<file path="config.mk">
export PLATFORM = ihp-sg13g2
export DESIGN_NAME = speed_trap_top
export DESIGN_NICKNAME = d
export VERILOG_FILES = /design/src/rtl/speed_trap_pkg.sv /design/src/rtl/speed_trap_uart_tx.sv /design/src/rtl/speed_trap_top.sv
export SDC_FILE = /design/constraint.sdc
export NUM_CORES = 1
export LEC_CHECK = 0
export ABC_AREA = 1
export BUFFER_PORTS_ARGS = -buffer_cell sg13g2_buf_2
export CAP_MARGIN = 20
export CORE_MARGIN = 22
export CORE_UTILIZATION = 55
export CTS_CLUSTER_DIAMETER = 200
export DETAILED_ROUTE_END_ITERATION = 10
export PLACE_DENSITY = 0.79
export SLEW_MARGIN = 20
export SYNTH_ARGS = -nofsm -noshare
export SYNTH_HDL_FRONTEND = slang
export SYNTH_SLANG_ARGS = --single-unit
</file>
<file path="constraint.sdc">
create_clock -name clk -period 4.7 [get_ports clk]
set_clock_uncertainty 0.2 [all_clocks]
set_input_delay 0.47 -clock clk [delete_from_list [all_inputs] [get_ports clk]]
set_output_delay 0.47 -clock clk [all_outputs]
set_load 0.02 [all_outputs]
</file>
<file path="src/rtl/speed_trap_pkg.sv">
// Shared definitions for the speed-trap controller.
// Provides the FSM state encoding, the record header and field positions, the
// speed saturation helper, and the function that packs record byte 1.
package speed_trap_pkg;

    typedef enum logic [1:0] {
        ST_IDLE   = 2'd0,
        ST_TIMING = 2'd1,
        ST_DIVIDE = 2'd2,
        ST_SEND   = 2'd3
    } state_t;

    localparam logic [7:0] REC_HEADER      = 8'hA5;
    localparam int         REC_BYTES       = 3;
    localparam int         REC_EPASS_BIT   = 7;
    localparam int         REC_TIMEOUT_BIT = 6;
    localparam int         REC_SPEED_HI_W  = 6;
    localparam int         REC_SPEED_LO_W  = 8;
    localparam int         UART_FRAME_BITS = 10;

    // All-ones value for a result of the given width.
    function automatic logic [31:0] sat_value(input int unsigned width);
        return (32'd1 << width) - 32'd1;
    endfunction

    // Byte 1 of the record: {epass, timeout, speed high bits}.
    function automatic logic [7:0] build_byte1(input logic epass,
                                               input logic timeout,
                                               input logic [REC_SPEED_HI_W-1:0] speed_hi);
        logic [7:0] b;
        b = '0;
        b[REC_EPASS_BIT]            = epass;
        b[REC_TIMEOUT_BIT]          = timeout;
        b[REC_SPEED_HI_W-1:0]       = speed_hi;
        return b;
    endfunction

endpackage

</file>
<file path="src/rtl/speed_trap_uart_tx.sv">
// Byte-wide 8N1 UART transmitter, LSB first, line idles high.
// Ports:
//   clk, reset_n (synchronous, active-high)
//   start  : request to send data; accepted when ready is high
//   data   : byte to send
//   ready  : a new byte can be accepted this cycle (idle, or last cycle of a
//            stop bit so consecutive frames run back-to-back)
//   busy   : a frame is on the line
//   txd    : serial line
module speed_trap_uart_tx
    import speed_trap_pkg::*;
#(
    parameter int CLKS_PER_BIT = 434
) (
    input  logic       clk,
    input  logic       reset_n,
    input  logic       start,
    input  logic [7:0] data,
    output logic       ready,
    output logic       busy,
    output logic       txd
);

    localparam int CW = $clog2(CLKS_PER_BIT + 1);

    logic [CW-1:0] clk_cnt;
    logic [3:0]    bit_idx;
    logic [8:0]    shreg;
    logic          bit_end;
    logic          frame_end;

    assign bit_end   = (clk_cnt == '0);
    assign frame_end = busy && bit_end && (bit_idx == 4'(UART_FRAME_BITS - 1));
    assign ready     = !busy || frame_end;

    always_ff @(posedge clk) begin
        if (reset_n) begin
            busy    <= 1'b0;
            txd     <= 1'b1;
            clk_cnt <= '0;
            bit_idx <= '0;
            shreg   <= '1;
        end else if (start && ready) begin
            busy    <= 1'b1;
            txd     <= 1'b0;
            clk_cnt <= CW'(CLKS_PER_BIT - 1);
            bit_idx <= '0;
            shreg   <= {1'b1, data};
        end else if (busy) begin
            if (bit_end) begin
                if (frame_end) begin
                    busy <= 1'b0;
                    txd  <= 1'b1;
                end else begin
                    // shreg refills with ones so the stop bit falls out last
                    txd     <= shreg[0];
                    shreg   <= {1'b1, shreg[8:1]};
                    bit_idx <= bit_idx + 4'd1;
                    clk_cnt <= CW'(CLKS_PER_BIT - 1);
                end
            end else begin
                clk_cnt <= clk_cnt - CW'(1);
            end
        end
    end

endmodule

</file>
<file path="src/rtl/speed_trap_top.sv">
// Vehicle speed-trap controller (chip top).
// Measures sensor1 -> sensor3 travel time in 10 ms units, divides DIST_CONST
// by it to get speed in 0.1 km/h, and sends a 3-byte record over UART.
// Ports:
//   clk             : system clock
//   reset_n         : synchronous reset, active-high despite the name
//   sensor1..3      : asynchronous road sensors, high while a vehicle is over
//   valid_Epass     : e-pass tag valid, sampled at the sensor2 rising edge
//   enable          : resend the last record when idle
//   serial_data_out : UART TX line
//
// state     | meaning
// ----------+-------------------------------------------------------------
// ST_IDLE   | waiting for sensor1 rise or a resend request
// ST_TIMING | counting t in 10 ms units, latching e-pass, waiting sensor3
// ST_DIVIDE | sequential DIST_CONST / t with saturation
// ST_SEND   | shifting the 3-byte record out on the UART
module speed_trap_top
    import speed_trap_pkg::*;
#(
    parameter int WIDTH_TIK    = 16,
    parameter int WIDTH_MS     = 9,
    parameter int WIDTH_SPEED  = 14,
    parameter int TICKS_PER_MS = 50000,
    parameter int DIST_CONST   = 72000,
    parameter int CLKS_PER_BIT = 434
) (
    input  logic clk,
    input  logic reset_n,
    input  logic sensor1,
    input  logic sensor2,
    input  logic sensor3,
    input  logic valid_Epass,
    input  logic enable,
    output logic serial_data_out
);

    localparam int DW    = WIDTH_MS + WIDTH_SPEED;
    localparam int CNT_W = $clog2(WIDTH_SPEED);
    localparam logic [31:0]            SAT_FULL  = sat_value(WIDTH_SPEED);
    localparam logic [WIDTH_SPEED-1:0] SPEED_SAT = SAT_FULL[WIDTH_SPEED-1:0];
    localparam logic [WIDTH_MS-1:0]    T_MAX     = '1;

    // ---------------- input synchronizers and edge detect ----------------
    logic [4:0] in_raw, sync_a, sync_b;
    logic [2:0] sens_prev;
    logic       s1_rise, s2_rise, s3_rise;
    logic       valid_sync, enable_sync;

    assign in_raw = {enable, valid_Epass, sensor3, sensor2, sensor1};

    always_ff @(posedge clk) begin
        if (reset_n) begin
            sync_a    <= '0;
            sync_b    <= '0;
            sens_prev <= '0;
        end else begin
            sync_a    <= in_raw;
            sync_b    <= sync_a;
            sens_prev <= sync_b[2:0];
        end
    end

    assign s1_rise     = sync_b[0] & ~sens_prev[0];
    assign s2_rise     = sync_b[1] & ~sens_prev[1];
    assign s3_rise     = sync_b[2] & ~sens_prev[2];
    assign valid_sync  = sync_b[3];
    assign enable_sync = sync_b[4];

    // ---------------- state and datapath registers ----------------
    state_t                 state, state_next;
    logic [WIDTH_TIK-1:0]   tick;
    logic [3:0]             decade;
    logic [WIDTH_MS-1:0]    t;
    logic                   ms_pulse, pulse_10ms;
    logic                   epass, s2_seen;
    logic [DW-1:0]          rem, den, t_ext;
    logic [WIDTH_SPEED-1:0] quo, quo_next, speed_final;
    logic [CNT_W-1:0]       div_cnt;
    logic                   div_sat, div_ge, div_done, sat_now;
    logic [7:0]             rec_b1, rec_b2, rec_b1_div, tx_data;
    logic                   rec_valid;
    logic [1:0]             byte_idx;
    logic                   meas_start, go_divide, timeout_hit;
    logic                   tx_start, tx_ready, tx_busy;

    assign ms_pulse    = (tick == WIDTH_TIK'(TICKS_PER_MS - 1));
    assign pulse_10ms  = ms_pulse && (decade == 4'd9);
    assign timeout_hit = (t == T_MAX);
    assign go_divide   = (state == ST_TIMING) && !timeout_hit && s3_rise;

    // Anything that would not fit in WIDTH_SPEED bits (including t == 0)
    // saturates, so the remaining quotient needs only WIDTH_SPEED steps.
    assign t_ext   = DW'(t);
    assign sat_now = (DW'(DIST_CONST) >= (t_ext << WIDTH_SPEED));

    assign div_done = (state == ST_DIVIDE) && (div_sat || (div_cnt == '0));

    always_comb begin
        div_ge   = (rem >= den);
        quo_next = quo;
        if (div_ge) begin
            quo_next[div_cnt] = 1'b1;
        end
    end

    assign speed_final = div_sat ? SPEED_SAT : quo_next;
    assign rec_b1_div  = build_byte1(epass, 1'b0,
                                     speed_final[REC_SPEED_LO_W +: REC_SPEED_HI_W]);

    // ---------------- FSM ----------------
    always_ff @(posedge clk) begin
        if (reset_n) begin
            state <= ST_IDLE;
        end else begin
            state <= state_next;
        end
    end

    always_comb begin
        state_next = state;
        meas_start = 1'b0;
        tx_start   = 1'b0;
        case (state)
            ST_IDLE: begin
                if (s1_rise) begin
                    state_next = ST_TIMING;
                    meas_start = 1'b1;
                end else if (enable_sync && rec_valid) begin
                    state_next = ST_SEND;
                end
            end
            ST_TIMING: begin
                if (timeout_hit) begin
                    state_next = ST_SEND;
                end else if (s3_rise) begin
                    state_next = ST_DIVIDE;
                end
            end
            ST_DIVIDE: begin
                if (div_done) begin
                    state_next = ST_SEND;
                end
            end
            ST_SEND: begin
                if (byte_idx != 2'(REC_BYTES)) begin
                    tx_start = tx_ready;
                end else if (!tx_busy) begin
                    state_next = ST_IDLE;
                end
            end
            default: state_next = ST_IDLE;
        endcase
    end

    // ---------------- datapath ----------------
    always_ff @(posedge clk) begin
        if (reset_n) begin
            tick      <= '0;
            decade    <= '0;
            t         <= '0;
            epass     <= 1'b0;
            s2_seen   <= 1'b0;
            rem       <= '0;
            den       <= '0;
            quo       <= '0;
            div_cnt   <= '0;
            div_sat   <= 1'b0;
            rec_b1    <= '0;
            rec_b2    <= '0;
            rec_valid <= 1'b0;
            byte_idx  <= '0;
        end else begin
            // timebase: 1 ms ticks, 10 ms decade, t in 10 ms units
            if (meas_start) begin
                tick   <= '0;
                decade <= '0;
                t      <= '0;
            end else if (state == ST_TIMING) begin
                tick <= ms_pulse ? '0 : tick + WIDTH_TIK'(1);
                if (ms_pulse) begin
                    decade <= (decade == 4'd9) ? 4'd0 : decade + 4'd1;
                end
                if (pulse_10ms && !timeout_hit) begin
                    t <= t + WIDTH_MS'(1);
                end
            end

            // only the first sensor2 rise of a measurement samples the tag
            if (meas_start) begin
                epass   <= 1'b0;
                s2_seen <= 1'b0;
            end else if ((state == ST_TIMING) && s2_rise && !s2_seen) begin
                epass   <= valid_sync;
                s2_seen <= 1'b1;
            end

            // restoring divider, one quotient bit per cycle from the MSB
            if (go_divide) begin
                rem     <= DW'(DIST_CONST);
                den     <= t_ext << (WIDTH_SPEED - 1);
                quo     <= '0;
                div_cnt <= CNT_W'(WIDTH_SPEED - 1);
                div_sat <= sat_now;
            end else if ((state == ST_DIVIDE) && !div_sat) begin
                if (div_ge) begin
                    rem <= rem - den;
                end
                quo <= quo_next;
                den <= den >> 1;
                if (div_cnt != '0) begin
                    div_cnt <= div_cnt - CNT_W'(1);
                end
            end

            if (div_done) begin
                rec_b1    <= rec_b1_div;
                rec_b2    <= speed_final[REC_SPEED_LO_W-1:0];
                rec_valid <= 1'b1;
            end else if ((state == ST_TIMING) && timeout_hit) begin
                rec_b1    <= build_byte1(epass, 1'b1, '0);
                rec_b2    <= '0;
                rec_valid <= 1'b1;
            end

            if (state != ST_SEND) begin
                byte_idx <= '0;
            end else if (tx_start) begin
                byte_idx <= byte_idx + 2'd1;
            end
        end
    end

    always_comb begin
        case (byte_idx)
            2'd0:    tx_data = REC_HEADER;
            2'd1:    tx_data = rec_b1;
            default: tx_data = rec_b2;
        endcase
    end

    speed_trap_uart_tx #(
        .CLKS_PER_BIT(CLKS_PER_BIT)
    ) u_uart_tx (
        .clk     (clk),
        .reset_n (reset_n),
        .start   (tx_start),
        .data    (tx_data),
        .ready   (tx_ready),
        .busy    (tx_busy),
        .txd     (serial_data_out)
    );

endmodule

</file>
### Word-level counts from Yosys, hierarchy flattened

Index checks and enable logic that the tools add are counted.

| storage, ports and cells | value |
|---|---|
| bits in registers | 152 |
| bits of input ports | 7 |
| output and inout bits | 1 |
| logic and storage cells | 163 |

| cells by class | value |
|---|---|
| add/sub/neg operators | 8 |
| $lt $le $gt $ge | 4 |
| equality and inequality tests | 18 |
| mux-type cells | 49 |
| bitwise gates (word level) | 8 |
| reductions and logical operators | 48 |

Operator list:

| kind | number |
|---|---|
| $mux 8 | 8 |
| $mux 17 | 3 |
| $mux 22 | 2 |
| $mux 9 | 4 |
| $mux 14 | 2 |
| $ge 17x23->1 const A | 1 |
| $ge 23x22->1 | 1 |
| $sub 23x22->23 | 1 |
| $reduce_and 2->1 | 9 |
| $add 16x1->16 const B | 1 |
| $eq 16x16->1 const B | 1 |
| $mux 16 | 1 |
| $mux 4 | 4 |
| $pmux 8 s2 | 1 |
| $mux 1 | 15 |
| $logic_and 1x1->1 | 14 |
| $mux 2 | 7 |
| $ne 2x2->1 const B | 7 |
| $or 14x14->14 | 1 |
| $reduce_bool 2->1 | 6 |
| $reduce_or 2->1 | 5 |
| $add 9x1->9 const B | 1 |
| $eq 9x9->1 const B | 1 |
| $logic_not 9->1 | 1 |
| 21 further kinds | 38 |

### Logic depth before layout (Yosys ltp)

Gate-level depths: netlist (run 1).

| depth | value |
|---|---|
| depth after elaboration | 9 |
| gate-level depth with buffers | 32 |

### By module

A second synthesis (run 1) with hierarchy kept.

| unflattened totals | value |
|---|---|
| cells, all modules | 1035 |
| area, all modules | 14797.6 µm² |

By module, submodules not included:

| module | times used | cells an instance | area each (µm²) |
|---|---|---|---|
| speed_trap_top | 1 | 867 | 12428.1 |
| speed_trap_uart_tx | 1 | 168 | 2369.5 |

### Worst setup path after synthesis (run 1)

No wires, ideal clock.

| path | value |
|---|---|
| kind | reg2reg |
| from | reg den[1] |
| to | reg quo[0] |
| data arrival time | 1812 ps |
| required time | 4371 ps |
| path slack | 2559 ps |
| cell stages (with the launch flop) | 32 |
| buffers on the path | 2 |
| cells stage by stage | dfrbpq_1 -> nand2_2 -> a21oi_2 -> nand2_2 -> nand3_1 -> nand2_2 -> nand2_2 -> nand2_2 -> nand2_2 -> nand2_2 -> nand2_2 -> nand2_2 -> nand2_2 -> nand2_2 -> nand2_2 -> nand2_2 -> nand2_2 -> nand2_2 -> nand2_2 -> nand2_2 -> nand2_2 -> nand2_2 -> nand2_2 -> nand2_2 -> nand2_2 -> nand2_2 -> nand2_2 -> inv_4 -> buf_8 -> buf_8 -> nand2_2 -> a21oi_2 |

| between the ends | value |
|---|---|
| cells in the longest elaborated chain, start to end | 2 |

RTL lines:

| item | line | RTL |
|---|---|---|
| start: declaration | speed_trap_top.sv:77 | `logic [DW-1:0] rem, den, t_ext;` |
| start signal: assignment | speed_trap_top.sv:201 | `den <= t_ext << (WIDTH_SPEED - 1);` |
| start signal: assignment | speed_trap_top.sv:210 | `den <= den >> 1;` |
| $ge 23x22->1 | speed_trap_top.sv:100 | `div_ge = (rem >= den);` |
| $mux 14 | speed_trap_top.sv:102 | `if (div_ge) begin` |
| end signal: assignment | speed_trap_top.sv:209 | `quo <= quo_next;` |
| end: declaration | speed_trap_top.sv:78 | `logic [WIDTH_SPEED-1:0] quo, quo_next, speed_final;` |

Every way passes these cells.
A chain may end at the register's enable or synchronous reset.

### Final worst setup path (run 1)

| path | value |
|---|---|
| from | reg den[1] |
| to | reg rem[1] |

| between the ends | value |
|---|---|
| cells in the longest elaborated chain, start to end | 2 |

RTL lines:

| item | line | RTL |
|---|---|---|
| $ge 23x22->1 | speed_trap_top.sv:100 |  |
| $reduce_and 2->1 (no line) | n/a |  |
| end signal: assignment | speed_trap_top.sv:200 | `rem <= DW'(DIST_CONST);` |
| end signal: assignment | speed_trap_top.sv:207 | `rem <= rem - den;` |
| end: declaration | speed_trap_top.sv:77 |  |

Parallel ways exist; a longest one is shown, timed or not.

==> out/qor.csv, run 1 <==
metric,value,unit
Mapped Area,0.01455,mm^2
synth warn,1,
area share of the largest cell type after synthesis,51.19,%
worst ir drop on vdd,0.01125,V
sequential fraction of the synthesis area,51.19,%
Final Util,66.84,%
Pleak,630.1,nW
clock period minus worst slack,2.611,ns
drt total wl,22460,um
Max stage delay on crit path,0.22,ns
post-DR vias/cell,5.430,
final instance area,0.01722,mm^2
share of cells above drive strength 1,10.26,%
CTS Sinks,152,
Worst-Margin Slew,0.5034,ns
# nets final,1209,
crit path DAT,2.65,ns
input/output buffers,7,
Final GP Congestion,0.4732,
largest net degree at the start of global routing,17,
final setup vio count,0,
Yosys cell types,29,
cell depth of the worst hold path,2,
antenna cell count,0,
post-cts resize count,0,
Hold Path Class,input pin to register,
GRT Total Usage,7.229,%
GR Overflow Total,0,
Yosys reg bits,152,
Taps Inserted,0,
worst flop-to-flop path endpoint,rem[1]$_SDFFE_PP0P_,
initial antenna violation count,0,
# IOs,8,
synth cell count leaders,"nand2_1, dfrbpq_1, inv_1, nor2_1, a21oi_1",
WL/cell,18.59,um
Core Region,0.02576,mm^2
hold endpoint,sync_a[2]$_SDFF_PP0_,
die area,0.04270,mm^2
first-pass GRT wire length,37250,um
clk root buf,buf_8,
Cells after Synth,988,
Fill cells,1260,
critical path's most frequent cell,nand2_2,
PwrDens,269.2,mW/mm^2
setup bufs post-CTS,0,
Initial DRC Count,281,
CTS Buffer Depth,3,
startpoint class of the critical path,register,
R2R depth,30,
"Period Utilization, post-route",55.55,%
Register Area,0.007446,mm^2
TritonCTS clock tree,built,
Critical Path Fanout Max,8,
CP endpoint kind,register,
CTS H-tree lvls,5,
vias in the first global route,6471,
Initial Util,56.48,%
hold path startpoint,sensor3,
RSZ-0062 raised after global routing,false,
maximum clock frequency,0.3830,GHz
Die W,206.6,um
antenna-violating nets left,0,
Setup TNS Final,0,ns
leading area contributor after synthesis,dfrbpq_1,
max-fanout violation count,1,
Die Y,206.6,um
Syn-to-layout area delta,18.33,%
reg2reg start,den[1]$_SDFFE_PP0P_,
placement row count,42,
Slowest cell on crit path,dfrbpq_1,
Max-slew headroom,79.92,%
max-cap violations,0,
Worst-path clk slew,0.02,ns
synth top area cells,"dfrbpq_1, nand2_1, a21oi_1",
Final Hold Viols,0,
total CTS buffers,49,
reg2reg setup slack,2.09,ns
dpl hpwl,16260,um
area of the multi-input gates,0.006071,mm^2
status,"complete, but fails checks",
most frequently used cell type in the post-synthesis netlist,nand2_1,
DRT Pass-1 Iters,4,
"Slew Viols, Final",0,
DRC,0,
placed cell area,0.01567,mm^2
Post-Syn Area per Cell,14.72,um^2
hold buffers post-CTS,0,
CP required,4.74,ns
DR vias,6560,
Worst Setup Path Type,register to register,
Hold Slack,0.05346,ns
clock latency on the worst-skew pair,0.37,ns
failing checks,max-fanout violations,
Total Power,4.635,mW
predominant post-synthesis flop cell,dfrbpq_1,
## report_power, final
part           internal, mW  switching, mW
Clock                  1.01          0.439
Combinational         0.405          0.744
Sequential             1.97         0.0606
Total                  3.39           1.24
## registers in the layout, summed over array words and instances (netlist names)
name,count
quo,14
sens_prev,3
rec_b1,8
u_uart_tx.shreg,8
s2_seen,1
byte_idx,2
rec_b2,8
u_uart_tx.clk_cnt,9
state,2
u_uart_tx.busy,1
den,22
u_uart_tx.bit_idx,4
sync_b,5
rem,23
div_cnt,4
div_sat,1
t,9
tick,16
decade,4
epass,1
sync_a,5
rec_valid,1
u_uart_tx.txd,1
## metrics by stage
| step | std cells | setup WS (ns) |
|---|---|---|
| floorplan | 1139 | 2.559 |
| global placement | 1151 | 2.217 |
| detailed placement | 1151 | 2.121 |
| CTS | 1208 | 2.092 |
| global route | 1208 | 1.862 |
| finish | 1208 | 2.089 |
## worst max-delay path, delay by kind of cell, from the launching register on
| family | cells | cell delay [ns] |
|---|---|---|
| flops | 1 | 0.22 |
| buf+inv | 2 | 0.39 |
| simple gates | 26 | 1.52 |
| compound gates | 2 | 0.17 |
## per-layer routing
layer   wire length, um  global-route usage, %  vias to the layer above
Metal3             9214                  10.85                      141
Metal2            12370                  18.66                     2815
Metal4              858                 0.3236                        3
Metal5               11                      0                        -
Metal1                -                      -                     3601
## cells by family after synthesis
family	after synthesis	synth area share, %
compound gates	182	12.19
buf+inv	158	7.035
simple gates	466	26.64
flops	152	51.19
xor+xnor	29	2.894
other cells	1	0.04989
## how the worst max path moves through the flow
stage	slack, ns	to	from	cells after the start
detailed placement	2.12	rem[1]$_SDFFE_PP0P_	den[0]$_SDFFE_PP0P_	30
finish	2.09	rem[1]$_SDFFE_PP0P_	den[1]$_SDFFE_PP0P_	30
global placement	2.22	rem[1]$_SDFFE_PP0P_	den[1]$_SDFFE_PP0P_	30
CTS	2.09	rem[1]$_SDFFE_PP0P_	den[0]$_SDFFE_PP0P_	30
global route	1.86	rem[10]$_SDFFE_PP0P_	den[1]$_SDFFE_PP0P_	30
floorplan	2.56	quo[0]$_SDFFE_PP0P_	den[1]$_SDFFE_PP0P_	31
## cells in the final DEF (no fill, tap or decap), types with 4 or more instances in the layout
| cell type | instances |
|---|---|
| nor4_1 | 8 |
| buf_2 | 7 |
| inv_1 | 124 |
| a221oi_1 | 4 |
| nor2_1 | 116 |
| nand3_1 | 29 |
| nand3b_1 | 6 |
| nand2_1 | 158 |
| buf_16 | 16 |
| nand4_1 | 9 |
| nor3_1 | 44 |
| nor2_2 | 9 |
| tiehi | 152 |
| buf_8 | 33 |
| xnor2_1 | 20 |
| a21oi_1 | 104 |
| o21ai_1 | 41 |
| nor2b_1 | 25 |
| buf_1 | 41 |
| dfrbpq_1 | 152 |
| a22oi_1 | 21 |
| a21oi_2 | 11 |
| nand2_2 | 42 |
| nand2b_1 | 18 |
| xor2_1 | 9 |
## final cells by class
type | count | share of cell area (%)
flip-flops and latches | 152 | 43.25
multi-input cells | 677 | 35.27
clock buffers | 49 | 8.737
tie cells | 152 | 6.408
inverters | 122 | 3.984
repair buffers | 48 | 2.097
clock inverters | 8 | 0.2530
(Power assumes the default switching activity.)
==> inputs of run 2 (changes only) <==
--- a/config.mk
+++ b/config.mk
@@ -12,7 +12,7 @@
 export CORE_UTILIZATION = 55
 export CTS_CLUSTER_DIAMETER = 200
 export DETAILED_ROUTE_END_ITERATION = 10
-export PLACE_DENSITY = 0.79
+export PLACE_DENSITY = 0.82
 export SLEW_MARGIN = 20
 export SYNTH_ARGS = -nofsm -noshare
 export SYNTH_HDL_FRONTEND = slang
==> constraint.sdc (replaced) <==
create_clock -name clk -period 2.1 [get_ports clk]
set_clock_uncertainty 0.2 [all_clocks]
set_input_delay 0.21 -clock clk [delete_from_list [all_inputs] [get_ports clk]]
set_output_delay 0.21 -clock clk [all_outputs]
set_load 0.02 [all_outputs]
==> out/qor.csv, run 2 (synthesis gave the netlist of run 1 again) <==
metric,value,unit
length of routed Metal3 wiring,9858,um
post-DR vias/cell,5.413,
antenna-violating nets left,0,
"Slew Viols, Final",0,
final worst setup slack,-0.1400,ns
area of the multi-input gates,0.006272,mm^2
drt total wl,25220,um
first-pass GRT wire length,40150,um
WL/cell,19.16,um
largest net degree at the start of global routing,17,
CTS Sinks,152,
Total Power,11.96,mW
CTS H-tree lvls,5,
GRT Total Usage,7.703,%
Final Hold Viols,0,
antenna cell count,0,
RSZ-0062 raised after global routing,true,
Worst-path clk slew,0.03,ns
Slowest cell on crit path,dfrbpq_2,
maximum clock frequency,0.4464,GHz
biggest regs,"rem (23), den (22), tick (16)",
Pleak,582.9,nW
Core Region,0.02576,mm^2
Critical Path Fanout Max,8,
failing checks,"max-fanout violations, negative setup slack",
Final Util,71.84,%
vias in the first global route,6972,
Largest register FFs,23,
clock period minus worst slack,2.240,ns
# nets final,1317,
CP required,2.13,ns
share of cells above drive strength 1,14.44,%
CP endpoint kind,register,
most frequent cells in the layout,"tiehi, dfrbpq_1, nand2_1",
dpl hpwl,16600,um
final setup vio count,51,
clk root buf,buf_8,
Initial DRC Count,392,
GR Overflow Total,0,
Final GP Congestion,0.4730,
critical path's most frequent cell,nand2_2,
CTS Buffer Depth,3,
"Period Utilization, post-route",106.7,%
Die W,206.6,um
Metal4 WL,1063,um
crit path DAT,2.27,ns
die area,0.04270,mm^2
Syn-to-layout area delta,27.20,%
Worst Setup Path Type,register to register,
placement row count,42,
PwrDens,646.6,mW/mm^2
Initial Util,56.48,%
Worst-Margin Slew,0.4288,ns
startpoint class of the critical path,register,
"most common cell after layout, fill and taps aside",tiehi,
DR vias,7123,
Taps Inserted,0,
Die Y,206.6,um
Final Non-Filler Cells,1316,
max-cap violations,0,
dpl ws,-0.09051,ns
# IOs,8,
wl on Metal2,14290,um
TritonCTS clock tree,built,
total CTS buffers,49,
Cells after DPL,1208,
status,"complete, but fails checks",
Max stage delay on crit path,0.19,ns
initial antenna violation count,0,
Max-slew headroom,82.90,%
worst ir drop on vdd,0.01990,V
DRC,0,
max-fanout violation count,1,
input/output buffers,7,
Hold Path Class,register to register,
DRT Pass-1 Iters,4,
Reg with most FFs,rem,
clock latency on the worst-skew pair,0.37,ns
Fill cells,1125,
Register Area,0.007454,mm^2
-- run 2: cell count changes in the layout (fill, tap and decap cells not counted), sizes merged --
cell / delta
buf: +102
dlygate4sd3: +6
-- run 2: through the flow --
stage	setup TNS, ns	hold slack [ns]	instance area, um^2
CTS	-3.240	0.05417	18160
finish	-4.408	0.05382	18510
global route	-13.59	0.06309	18510
floorplan	-0.2123	0.04636	15700
detailed placement	-3.094	0.04861	16230
global placement	-0.2373	0.04720	16230
-- run 2: layer usage --
layer	vias to the layer above	GRT usage [%]	share of wire (%)
Metal2	3124	20.29	57
Metal5	-	0	0.044
Metal4	4	0	4.2
Metal3	182	11.51	39
Metal1	3813	-	-
-- run 2: worst paths after layout --
| kind | start | end | slack, ns | cells after the start |
|---|---|---|---|---|
| worst max-delay path | rem[1]$_SDFFE_PP0P_ | rem[2]$_SDFFE_PP0P_ | -0.14 | 31 |
| worst min-delay path | sync_a[3]$_SDFF_PP0_ | sync_b[3]$_SDFF_PP0_ | 0.05 | 1 |
| worst max register to register | rem[1]$_SDFFE_PP0P_ | rem[2]$_SDFFE_PP0P_ | -0.14 | 31 |
| worst min register to register | sync_a[3]$_SDFF_PP0_ | sync_b[3]$_SDFF_PP0_ | 0.05 | 1 |
-- run 2: final cells by class --
| type | instances | share of cell area, % |
|---|---|---|
| repair buffers | 156 | 7.795 |
| inverters | 122 | 3.706 |
| clock buffers | 49 | 8.128 |
| multi-input cells | 677 | 33.90 |
| tie cells | 152 | 5.961 |
| clock inverters | 8 | 0.2353 |
| flip-flops and latches | 152 | 40.28 |
-- run 2: repair_timing --
| item | CTS | global route |
|---|---|---|
| hold buffers | 6 | 0 |
| pin swaps | 9 | 28 |
| setup buffers | 32 | 14 |
| cloned | 0 | 0 |
| setup endpoints to repair | 64 | 65 |
| resized for setup | 12 | 44 |
| hold endpoints to repair | 12 | 0 |
-- run 2: worst max-delay path: cells and delay by family (launching register included) --
family | cells | cell delay [ns]
simple gates | 25 | 1.27
buf+inv | 3 | 0.23
compound gates | 3 | 0.22
flops | 1 | 0.19
-- run 2: report_power, final --
part	internal [mW]	switching (mW)
Sequential	4.42	0.139
Clock	2.27	0.995
Combinational	1.95	2.20
==> inputs of run 3 (changes only) <==
--- a/config.mk
+++ b/config.mk
@@ -9,10 +9,11 @@
 export BUFFER_PORTS_ARGS = -buffer_cell sg13g2_buf_2
 export CAP_MARGIN = 20
 export CORE_MARGIN = 22
-export CORE_UTILIZATION = 55
+export CORE_UTILIZATION = 35
 export CTS_CLUSTER_DIAMETER = 200
 export DETAILED_ROUTE_END_ITERATION = 10
-export PLACE_DENSITY = 0.82
+export PLACE_DENSITY = 0.57
+export SKIP_LAST_GASP = 1
 export SLEW_MARGIN = 20
 export SYNTH_ARGS = -nofsm -noshare
 export SYNTH_HDL_FRONTEND = slang
==> out/qor.csv, run 3 (synthesis gave the netlist of run 1 again) <==
metric,value,unit
antenna-violating nets left,0,
dpl hpwl,16960,um
crit path DAT,2.28,ns
Slowest cell on crit path,dfrbpq_2,
input/output buffers,7,
Largest register FFs,23,
Total Power,11.67,mW
clk root buf,buf_8,
max-fanout violation count,1,
maximum clock frequency,0.4501,GHz
"Slew Viols, Final",0,
"Period Utilization, post-route",105.8,%
RSZ-0062 raised after global routing,true,
Worst Setup Path Type,register to register,
vias in the first global route,6900,
worst ir drop on vdd,0.01027,V
TritonCTS clock tree,built,
Setup TNS Final,-2.724,ns
CTS Sinks,152,
clock latency on the worst-skew pair,0.38,ns
die area,0.06144,mm^2
Final Hold Viols,0,
# nets final,1327,
placement row count,53,
antenna cell count,0,
Core Region,0.04077,mm^2
length of routed Metal3 wiring,10080,um
max-cap violations,0,
Max-slew headroom,85.04,%
Taps Inserted,0,
Initial Util,35.68,%
critical path's most frequent cell,nand2_2,
clock period minus worst slack,2.222,ns
status,"complete, but fails checks",
Critical Path Fanout Max,4,
"most common cell after layout, fill and taps aside",tiehi,
CTS H-tree lvls,5,
WL/cell,17.50,um
CTS Buffer Depth,3,
initial antenna violation count,0,
failing checks,"max-fanout violations, negative setup slack",
reg2reg setup slack,-0.12,ns
DRC,0,
share of cells above drive strength 1,13.72,%
biggest regs,"rem (23), den (22), tick (16)",
Hold Path Class,register to register,
PwrDens,627.4,mW/mm^2
first-pass GRT wire length,39580,um
drt total wl,23230,um
GRT Total Usage,5.280,%
post-DR vias/cell,5.072,
Die W,247.9,um
Initial DRC Count,227,
DR vias,6731,
Die Y,247.9,um
# IOs,8,
largest net degree at the start of global routing,17,
CP Buf/Inv Count,4,
CP required,2.16,ns
Final GP Congestion,0.4725,
Worst-path clk slew,0.03,ns
crit-path leading delay family,simple AND/OR/NAND/NOR gates,
startpoint class of the critical path,register,
final worst setup slack,-0.1218,ns
total CTS buffers,49,
Pleak,1475,nW
GR Overflow Total,0,
most frequent cells in the layout,"tiehi, dfrbpq_1, nand2_1",
Max stage delay on crit path,0.19,ns
Worst-Margin Slew,0.3751,ns
Metal4 WL,293,um
DRT Pass-1 Iters,5,
final setup vio count,46,
CP endpoint kind,register,
Reg with most FFs,rem,
wl on Metal2,12820,um
Syn-to-layout area delta,27.81,%
dpl ws,-0.1095,ns
## run 3: final cells by class
| cell class | count | area, um^2 |
|---|---|---|
| Multi-Input combinational cell | 677 | 6225 |
| Sequential cell | 152 | 7452 |
| Timing Repair Buffer | 166 | 1571 |
| Clock buffer | 50 | 1511 |
| Tie cell | 152 | 1103 |
| Inverter | 122 | 687.7 |
| Fill cell | 2503 | 22180 |
| Clock inverter | 8 | 43.55 |
## run 3: path summary, 6_finish.rpt
kind | cells after the start | end | startpoint
worst min register to register | 1 | sync_b[4]$_SDFF_PP0_ | sync_a[4]$_SDFF_PP0_
worst max-delay path | 33 | rem[0]$_SDFFE_PP0P_ | rem[1]$_SDFFE_PP0P_
worst min-delay path | 1 | sync_b[4]$_SDFF_PP0_ | sync_a[4]$_SDFF_PP0_
worst max register to register | 33 | rem[0]$_SDFFE_PP0P_ | rem[1]$_SDFFE_PP0P_
## run 3: through the flow
step | utilization, % | instances | hold WS (ns) | cell area [um^2]
final | 45.60 | 1327 | 0.05507 | 18590
after global routing | 45.60 | 1327 | 0.04774 | 18590
after CTS | 45.09 | 1322 | 0.04636 | 18390
after detailed placement | 39.99 | 1219 | 0.04888 | 16300
after global placement | 39.99 | 1219 | 0.04814 | 16300
after floorplan | - | 1139 | 0.04636 | 15700
## run 3: timing repair
| item | 4_1_cts | 5_1_grt |
|---|---|---|
| setup endpoints to repair | 50 | 85 |
| pin swaps | 11 | 14 |
| cloned | 0 | 0 |
| hold buffers | 6 | 0 |
| gates resized for setup | 16 | 35 |
| endpoints found under the hold margin | 12 | 0 |
| setup buffers | 39 | 12 |
## run 3: power breakdown
part | total [mW] | internal [mW] | switching, mW
logic | 3.85 | 1.87 | 1.98
registers | 4.55 | 4.41 | 0.132
clock network | 3.27 | 2.27 | 0.994
## run 3: worst reg2reg max path: cells and delay by family, from the launching register on
kind                      cells  stage delay (ns)
AOI/OAI and AO/OA             1             0.04
and+or+nand+nor              27             1.33
DFF                           1             0.19
xor gates and xnor gates      1             0.09
buffers and inverters         4             0.28
## run 3: per-layer routing
metal   share of wire (%)  GRT usage (%)
Metal4                1.3              0
Metal2                 55          13.06
Metal3                 43          8.528
Metal5               0.12              0
